## src/rtl/pll_lock_sequencer.sv

```systemverilog
// PLL power-up/recovery sequencer: pulses pll_areset, qualifies lock, then releases sys_rst.
// Define LOCK_LOSS_COUNT_EN to add the saturating lock_loss_cnt output.
module pll_lock_sequencer #(
    parameter int unsigned ARST_CYCLES   = 16,
    parameter int unsigned LOCK_TIMEOUT  = 50000,
    parameter int unsigned STABLE_CYCLES = 1024,
    parameter int unsigned MAX_RETRY     = 3,
    parameter int unsigned CNT_W         = 16
) (
    input  logic       CPUCLK_I,
    input  logic       rst,
    input  logic       pll_locked,
    input  logic       restart,
    output logic       pll_areset,
    output logic       sys_rst,
    output logic       ready,
    output logic       fail,
    output logic [3:0] retry_cnt,
`ifdef LOCK_LOSS_COUNT_EN
    output logic [7:0] lock_loss_cnt,
`endif
    output logic [2:0] state_o
);

    typedef enum logic [2:0] {
        S_RESET_PLL = 3'd0,
        S_WAIT_LOCK = 3'd1,
        S_STABLE    = 3'd2,
        S_RUN       = 3'd3,
        S_FAIL      = 3'd4
    } state_t;

    localparam logic [CNT_W-1:0] ARST_LAST    = CNT_W'(ARST_CYCLES - 1);
    localparam logic [CNT_W-1:0] TIMEOUT_LAST = CNT_W'(LOCK_TIMEOUT - 1);
    localparam logic [CNT_W-1:0] STABLE_LAST  = CNT_W'(STABLE_CYCLES - 1);
    localparam logic [3:0]       RETRY_LIMIT  = 4'(MAX_RETRY);

    state_t           state, state_nx;
    logic [CNT_W-1:0] cnt, cnt_nx;
    logic [3:0]       retry_nx;
    logic             sync1, locked_s;

    always_comb begin
        state_nx = state;
        retry_nx = retry_cnt;
        case (state)
            S_RESET_PLL: if (cnt == ARST_LAST) state_nx = S_WAIT_LOCK;
            // Lock wins over a timeout expiring in the same cycle.
            S_WAIT_LOCK: begin
                if (locked_s) begin
                    state_nx = S_STABLE;
                end else if (cnt == TIMEOUT_LAST) begin
                    if (retry_cnt == RETRY_LIMIT) begin
                        state_nx = S_FAIL;
                    end else begin
                        state_nx = S_RESET_PLL;
                        retry_nx = retry_cnt + 4'd1;
                    end
                end
            end
            S_STABLE: begin
                if (!locked_s)                 state_nx = S_WAIT_LOCK;
                else if (cnt == STABLE_LAST)   state_nx = S_RUN;
            end
            S_RUN:   if (!locked_s) state_nx = S_RESET_PLL;
            S_FAIL:  state_nx = S_FAIL;
            default: state_nx = S_RESET_PLL;
        endcase

        if (state_nx == S_RUN) retry_nx = '0;

        if (restart) begin
            state_nx = S_RESET_PLL;
            retry_nx = '0;
        end

        // Counter only runs in the timed states, so it can never wrap.
        if (restart || state_nx != state)
            cnt_nx = '0;
        else if (state == S_RESET_PLL || state == S_WAIT_LOCK || state == S_STABLE)
            cnt_nx = cnt + 1'b1;
        else
            cnt_nx = cnt;
    end

    always_ff @(posedge CPUCLK_I or posedge rst) begin
        if (rst) begin
            state      <= S_RESET_PLL;
            cnt        <= '0;
            retry_cnt  <= '0;
            sync1      <= 1'b0;
            locked_s   <= 1'b0;
            pll_areset <= 1'b1;
            sys_rst    <= 1'b1;
            ready      <= 1'b0;
            fail       <= 1'b0;
            state_o    <= '0;
        end else begin
            state      <= state_nx;
            cnt        <= cnt_nx;
            retry_cnt  <= retry_nx;
            sync1      <= pll_locked;
            locked_s   <= sync1;
            pll_areset <= (state_nx == S_RESET_PLL) || (state_nx == S_FAIL);
            sys_rst    <= (state_nx != S_RUN);
            ready      <= (state_nx == S_RUN);
            fail       <= (state_nx == S_FAIL);
            state_o    <= 3'(state_nx);
        end
    end

`ifdef LOCK_LOSS_COUNT_EN
    logic lock_lost;

    // A restart in the same cycle takes priority, so that exit is not a lock loss.
    always_comb lock_lost = (state == S_RUN) && !locked_s && !restart;

    always_ff @(posedge CPUCLK_I or posedge rst) begin
        if (rst)
            lock_loss_cnt <= '0;
        else if (lock_lost && lock_loss_cnt != '1)
            lock_loss_cnt <= lock_loss_cnt + 8'd1;
    end
`endif

endmodule

```

## config.mk

```make
export PLATFORM = ihp-sg13g2
export DESIGN_NAME = pll_lock_sequencer
export DESIGN_NICKNAME = d
export VERILOG_FILES = /design/src/rtl/pll_lock_sequencer.sv
export SDC_FILE = /design/constraint.sdc
export NUM_CORES = 1
export LEC_CHECK = 0
export BUFFER_PORTS_ARGS = -buffer_cell sg13g2_buf_4
export CAP_MARGIN = 20
export CORE_ASPECT_RATIO = 1.2
export CORE_MARGIN = 25
export CORE_UTILIZATION = 54
export CTS_BUF_LIST = sg13g2_buf_2
export DETAILED_ROUTE_END_ITERATION = 12
export GPL_TIMING_DRIVEN = 0
export PLACE_DENSITY = 0.85
export SLEW_MARGIN = 20
export SYNTH_ARGS = -nofsm -noshare
export SYNTH_HDL_FRONTEND = slang
export SYNTH_SLANG_ARGS = --single-unit
```

## constraint.sdc

```tcl
create_clock -name CPUCLK_I -period 1.5 [get_ports CPUCLK_I]
set_input_delay 0.075 -clock CPUCLK_I [delete_from_list [all_inputs] [get_ports CPUCLK_I]]
set_output_delay 0.075 -clock CPUCLK_I [all_outputs]
set_load 0.02 [all_outputs]
```

# Yosys cells after proc, flatten, opt, wreduce, memory -nomap -nowiden
# Cells that the tools add are included.
[classes] mux=17 reduce_logical=10 n_addsub=2 div=0 n_shift=0 magnitude_cmp=0 eq_ne=15 bitwise=0 n_mul=0
[ops] operator="two-way mux 16 bit" count=2
[ops] operator="two-way mux 3 bit" count=8
[ops] operator="two-way mux 4 bit" count=6
[ops] operator="adder 16 x 1 -> 16 bit (second input constant)" count=1
[ops] operator="== test 16 x 10 -> 1 bit (second input constant)" count=1
[ops] operator="== test 16 bit (second input constant)" count=1
[ops] operator="== test 16 x 4 -> 1 bit (second input constant)" count=1
[ops] operator="case mux 3 bit (5 select lines)" count=1
[ops] operator="== test 3 x 2 -> 1 bit (second input constant)" count=4
[ops] operator="inequality test 3 x 2 -> 1 bit (second input constant)" count=3
[ops] operator="== test 3 bit (second input constant)" count=2
[ops] operator="logical NOT 3 bit" count=2
[ops] operator="nonzero test 3 bit" count=2
[ops] operator="adder 4 x 1 -> 4 bit (second input constant)" count=1
[ops] operator="== test 4 x 2 -> 1 bit (second input constant)" count=1
[ops] operator="logical OR 1 bit" count=4
[ops] operator="AND reduction 4 bit" count=1
[ops] operator="== test 3 x 1 -> 1 bit (second input constant)" count=1
[ops] operator="inequality test 3 bit" count=1
[ops] operator="nonzero test 2 bit" count=1
[totals] memories=0 latch_bits=0 wordCells=53 mem_bits_rw=0 register_bits=29 mem_bits_ro=0 output_inout_bits=11 input_bits=4

# Longest topological paths before layout
# Gate-level depths: netlist (run 1).
[logic_depth] depth_word=9 ltp_mapped=9 depth_no_buf=6

# Least setup slack after synthesis (run 1)
# OpenSTA, ideal clock, no wires.
[synth_path] kind="reg-to-reg" startpoint="reg cnt[0]" endpoint="reg cnt[10]" setup_time_ps=130 n_path_buf=2 path_slack_ps=58 t_required_ps=1370 t_arrival_ps=1312 stages_incl_launch_ff=9 period_less_slack_ps=1442 path_cell_list="dfrbpq_1 > nand4_1 > nand3b_1 > or2_2 > a21oi_2 > mux2_1 > buf_8 > buf_16 > nor3_2"
[synth_between] elab_chain_len=8 word_cells_on_any_way=16 classes_between="1 x add/sub; 4 x eq/ne; 9 x mux; 2 x reduce/logical"
[synth_rtl] element="from (decl)" line_no="39" text="logic [CNT_W-1:0] cnt, cnt_nx;"
[synth_rtl] element="from (signal assigned)" line_no="100" text="cnt <= cnt_nx;"
[synth_rtl] element="== test 16 x 10 -> 1 bit / == test 16 bit (equally long branches)" line_no="63, 52"
[synth_rtl] element="two-way mux 3 bit, on equally long branches" line_no="63, 52"
[synth_rtl] element="two-way mux 3 bit, on equally long branches" line_no="62, 50"
[synth_rtl] element="case mux 3 bit (5 select lines)" line_no="46" text="case (state)"
[synth_rtl] element="two-way mux 3 bit" line_no="72" text="if (restart) begin"
[synth_rtl] element="inequality test 3 bit" line_no="78" text="if (restart || state_nx != state)"
[synth_rtl] element="logical OR 1 bit" line_no="78"
[synth_rtl] element="two-way mux 16 bit / nonzero test 2 bit (equally long branches)"
# Parallel ways exist; a longest one is shown, timed or not. The select of a mux whose other input is x is not followed.
# A chain may end at the register's enable or synchronous reset.

# Worst setup path in the final report (run 1)
[layout_path] startpoint="reg cnt[10]" endpoint="reg cnt[13]"
# The elaborated chain is that of the path after synthesis.

==> flow_summary.yaml, run 1 <==
run_status:
  status: "finished clean"
synthesis:
  ys_types: 31
  synth_ff_type: "dfrbpq_1"
  yosys_warnings: 1
  synthCells: 145
  yosysSeqAreaShare_pct: 50.9
  syn_area_sq_mm: 0.00270
  syn-num-nets: 149
  ys_ff_latch: 28
  avgSynthCellArea_sq_um: 18.6
routing:
  drt-initial-drc-count: 77
  ant_nets: 0
  drt-vias-per-instance: 6.26
  firstDrtPassIters: 4
  drt-total-wl_mm: 4.43
  wl_per_cell_um: 23.2
  route.vias.total: 1195
  drc: 0
placement:
  gp_congestion: 0.470
  portBuffers: 13
  dp_slack_ns: -0.333
  dp_hpwl_mm: 3.31
floorplan:
  die_h_um: 127
  dieWidth_um: 115
  start_util_pct: 55.9
  die_area_sq_mm: 0.0146
  core-area_sq_mm: 0.00483
  pin_count: 15
  rows: 20
  n_tap_cell: 0
cells_and_area:
  postLayoutCoreUtil_pct: 66.0
  area_growth_pct: 18.1
  fillers: 223
  seq_area_sq_mm: 0.00138
  multiInputGateArea_sq_mm: 0.00119
  final_common_cell: "buf_1"
  antenna_cells: 0
  drive_above_1_share_pct: 22.5
  layout.cells.most_common_list: "26 x buf_1, 22 x dfrbpq_1, 15 x nor3_1, 14 x buf_4, 13 x nand2_1"
  final_nets: 197
cts:
  h-tree-depth: 2
  numCtsBuffers: 5
  root_buffer: "buf_2"
  clock_sinks: 28
  clk_latency_ns: 0.20
  clockBufferDepth: 2
  cts_tree: "built"
  clk_pin_slew_ns: 0.07
sta:
  finalHoldViolations: 0
  max-slew-margin-rel_pct: 91.0
  clock_skew_ns: 0.0100
  finalSetupViolations: 0
  setup_slack_ns: 0.0633
  worst_pin_slew_ns: 0.225
  clock.fmax_ghz: 0.696
  maxSlewViolCount: 0
  drv_fanout: 0
  min_period_over_period_pct: 95.8
  min_period_ns: 1.44
pwr:
  power_mw: 1.25
  leakage_nw: 124
  ir_drop_uv: 2290
  p_per_area_mw_per_mm2: 394
setup_path:
  end_kind: "flip-flop"
  start_kind: "flip-flop"
  critical_path_class: "flip-flop to flip-flop"
  slowest_stage: "dfrbpq_2"
  max_stage_delay_ns: 0.22
  critPathArrivalTime_ns: 1.51
  cp_max_fo: 8
  crit_chain: "nor4_2 -> nand3b_1 -> or2_2 -> a21oi_2 -> mux2_1 -> buf_8 -> buf_16 -> buf_8 -> nor3_2"
  cpMostUsedCell: "buf_8"
  critPathRequiredTime_ns: 1.57
global_route:
  globalRoute.totalOverflow: 0
  track_usage_pct: 4.22
  first_global_vias: 1081
  grt_first_pass_wirelength_mm: 6.70
  grt_max_degree: 9
  antenna_found_initial: 0
flow_run:
  drv_cap: 0
min_path:
  hp-class: "primary input to flip-flop"
## metal layers
layer,up-vias,global-route usage [%],routed length [um]
Metal1,622,-,-
Metal2,517,12.1,2530
Metal3,56,5.31,1560
Metal4,0,0.327,339
Metal5,-,0,0
## cells in the mapped netlist, drive strengths merged, types with 2 or more instances
master,n,area share (%)
or2,3,1.1
xor2,10,5.4
nand3,4,1.3
nor2,5,1.3
o21ai,2,0.67
buf,5,3.6
and2,2,0.67
nor2b,3,1.0
a21oi,7,2.6
xnor2,10,5.4
inv,6,1.2
dfrbpq,28,51
or3,3,1.4
nand4,6,2.4
nand2,13,3.5
nor3,23,9.9
a21o,2,0.94
nor4,7,3.6
## metrics by stage
step                instance area (sq um)  hold WS [ns]  TNS, ns  instances
finish                               3180        0.0374        0        191
floorplan                            2700         0.107        0        145
detailed placement                   2960         0.168    -2.94        168
global route                         3180        0.0148   -0.295        191
CTS                                  3070        0.0222        0        177
global placement                     2880         0.167    -1.01        158
## power by group
group,total [mW],switching (mW),internal [mW]
Sequential,1.01,0.00520,1.01
Clock,0.202,0.135,0.0671
Combinational,0.0378,0.0233,0.0145
Total,1.25,0.163,1.09
## path summary, 6_finish.rpt
kind | startpoint | endpoint | slack (ns) | depth (start not counted)
max | cnt[10] | cnt[13] | 0.06 | 9
min | restart | state[0] | 0.04 | 2
max reg2reg | cnt[10] | cnt[13] | 0.06 | 9
min reg2reg | sync1 | locked_s | 0.21 | 0
max in group asynchronous | rst | cnt[14] | 0.85 | 4
min in group asynchronous | rst | state[1] | 0.31 | 3
## registers in the layout (all words and copies together) (netlist names)
name        count
cnt            16
retry_cnt       4
state           2
fail            1
locked_s        1
pll_areset      1
ready           1
sync1           1
sys_rst         1
## final cells by class
type / count / area share (%)
inverter: 6 / 1.03
sequential: 28 / 43.4
timing repair buffer: 41 / 13.2
multi-input combinational: 105 / 37.4
buffer: 6 / 3.53
clock buffer: 5 / 1.42
## worst max-delay path, delay by kind of cell, from the launching register on
kind / cells / cell delay [ns]
AO/OA/AOI/OAI: 1 / 0.08
buffers and inverters: 3 / 0.24
flip-flops: 1 / 0.22
multiplexers: 1 / 0.19
AND/OR/NAND/NOR: 4 / 0.58
## cell families after synthesis
logic type / synth area share [%]
compound gates: 4.17
xor+xnor: 10.8
buf+inv: 5.38
flops: 50.9
mux: 0.673
simple gates: 28.1
## repair_timing
item,in CTS,in global routing
hold endpoints to repair,1,0
pin swaps,3,8
endpoints found under the setup margin,18,11
hold buffers,1,0
setup buffers,3,14
resized for setup,8,4
No activity file was read; power rests on OpenSTA's default activity.
==> inputs of run 2 (changes only) <==
Settings changed: CORE_UTILIZATION 54 to 45, PLACE_DENSITY 0.85 to 0.73.
==> flow_summary.yaml, run 2 (synthesis results as in run 1) <==
run_status:
  status: "finished clean"
cts:
  h-tree-depth: 2
  clk_latency_ns: 0.21
  clk_pin_slew_ns: 0.07
  numCtsBuffers: 5
  clock_sinks: 28
  root_buffer: "buf_2"
  clockBufferDepth: 2
  cts_tree: "built"
cells_and_area:
  largest-register: "cnt"
  largest_register_ffs: 16
  seq_area_sq_mm: 0.00138
  multiInputGateArea_sq_mm: 0.00119
  final_nets: 200
  finalInstanceArea_sq_mm: 0.00324
  postLayoutCoreUtil_pct: 55.6
  drive_above_1_share_pct: 23.2
  layout.cells.most_common_list: "28 x buf_1, 21 x dfrbpq_1, 16 x buf_4, 15 x nor3_1, 13 x nand2_1"
  top_regs: "cnt x16, retry_cnt x4, state x2"
  fin_cells: 194
  antenna_cells: 0
  area_growth_pct: 20.3
  fillers: 322
  final_common_cell: "buf_1"
setup_path:
  cpMostUsedCell: "buf_16"
  start_kind: "flip-flop"
  critical_path_class: "flip-flop to flip-flop"
  slowest_stage: "dfrbpq_2"
  end_kind: "flip-flop"
  rrSetupSlack_ns: 0.08
  max_stage_delay_ns: 0.21
  r2r_start: "cnt[0]"
  cp_top_family: "simple AND/OR/NAND/NOR gates"
  reg2reg_to: "cnt[9]"
  cp_max_fo: 8
  reg2reg_depth: 9
  cp_num_buf_inv: 3
  critPathRequiredTime_ns: 1.58
  critPathArrivalTime_ns: 1.51
  crit_chain: "nand4_1 -> nand3b_1 -> or2_2 -> a21oi_2 -> mux2_1 -> buf_8 -> buf_16 -> buf_16 -> nor3_2"
sta:
  worst_pin_slew_ns: 0.235
  drv_fanout: 0
  finalSetupViolations: 0
  finalHoldViolations: 0
  max-slew-margin-rel_pct: 90.6
  clock_skew_ns: 0.00293
  final.setup.tns_ns: 0
  setup_slack_ns: 0.0774
  rsz0062_at_grt: "true"
  min_period_over_period_pct: 94.8
  maxSlewViolCount: 0
  min_period_ns: 1.42
  clock.fmax_ghz: 0.703
floorplan:
  core-area_sq_mm: 0.00583
  start_util_pct: 46.3
  die_area_sq_mm: 0.0163
  dieWidth_um: 121
  die_h_um: 135
  pin_count: 15
  n_tap_cell: 0
  rows: 22
flow_run:
  drv_cap: 0
min_path:
  worstHoldStart: "restart"
  worstHoldEndpoint: "fail"
  hp-class: "primary input to flip-flop"
  hold_depth: 2
routing:
  drc: 0
  wl_per_cell_um: 23.5
  drt-vias-per-instance: 6.17
  drt-initial-drc-count: 55
  route.vias.total: 1197
  ant_nets: 0
  drt-total-wl_mm: 4.56
  firstDrtPassIters: 4
placement:
  gp_congestion: 0.500
  dpl_cell_area_sq_mm: 0.00296
  dp_hpwl_mm: 3.37
  dp_slack_ns: -0.366
  portBuffers: 13
  dpl.cell_count: 168
pwr:
  p_comb_share_pct: 3.3
  p_sw_mw: 0.172
  p_clk_share_pct: 16.6
  switching_share_pct: 13.6
  leakage_nw: 178
  p_per_area_mw_per_mm2: 390
  seqPwrFrac_pct: 80.1
  p_int_mw: 1.09
  ir_drop_uv: 2870
global_route:
  globalRoute.totalOverflow: 0
  first_global_vias: 1162
  track_usage_pct: 3.88
  grt_max_degree: 9
  grt_first_pass_wirelength_mm: 7.03
  antenna_found_initial: 0
[run 2: worst max-delay path by stage]
stage                       from  endpoint  slack, ns  depth (start not counted)
after global placement    cnt[0]   cnt[13]      -0.11                          8
after global routing      cnt[0]   cnt[14]     -0.007                         10
after floorplan           cnt[0]   cnt[10]       0.06                          8
after detailed placement  cnt[0]    cnt[9]      -0.37                          9
final                     cnt[0]    cnt[9]       0.08                          9
after CTS                 cnt[2]    cnt[9]     0.0002                          9
[run 2: layout make-up]
cell class                      count  share of cell area, %
Sequential cell                    28                   42.7
Multi-Input combinational cell    105                   36.7
Timing Repair Buffer               44                   14.7
Buffer                              6                   3.47
Clock buffer                        5                   1.40
Inverter                            6                   1.01
[run 2: repair_timing]
action                                  4_1_cts  5_1_grt
gates resized for setup                       9        6
endpoints found under the setup margin       18       10
cloned                                        0        0
setup buffers                                 9       11
pin swaps                                     3       16
endpoints found under the hold margin         1        0
hold buffers                                  1        0
[run 2: routing by layer]
metal	global-route usage (%)	up-vias	part of all wire (%)	wire [um]
Metal2	10.5	548	59	2690
Metal4	0	0	1.8	80
Metal5	0	-	0	0
Metal3	5.60	22	39	1790
Metal1	-	627	-	-
[run 2: worst register-to-register path, stage delays in order (launching register included)]
cell	delay, ns
dfrbpq_2	0.21
nand4_1	0.16
nand3b_1	0.17
or2_2	0.17
a21oi_2	0.09
mux2_1	0.19
buf_8	0.10
buf_16	0.08
buf_16	0.07
nor3_2	0.07
[run 2: metrics by stage]
stage               hold WS (ns)  power, mW
finish                    0.0217       1.26
global route             0.00314       1.30
CTS                       0.0119       1.27
detailed placement         0.168       1.07
global placement           0.168       1.06
floorplan                  0.107       1.05
[run 2: power by group through the flow]
| stage | Combinational (mW) | Sequential (mW) | Clock, mW |
|---|---|---|---|
| 6_report | 0.0418 | 1.01 | 0.210 |
| 5_1_grt | 0.0458 | 1.01 | 0.244 |
| 4_1_cts | 0.0410 | 1.01 | 0.216 |
| 3_5_place_dp | 0.0336 | 1.03 | 0 |
| 3_3_place_gp | 0.0285 | 1.03 | 0 |
| 2_1_floorplan | 0.0212 | 1.03 | 0 |
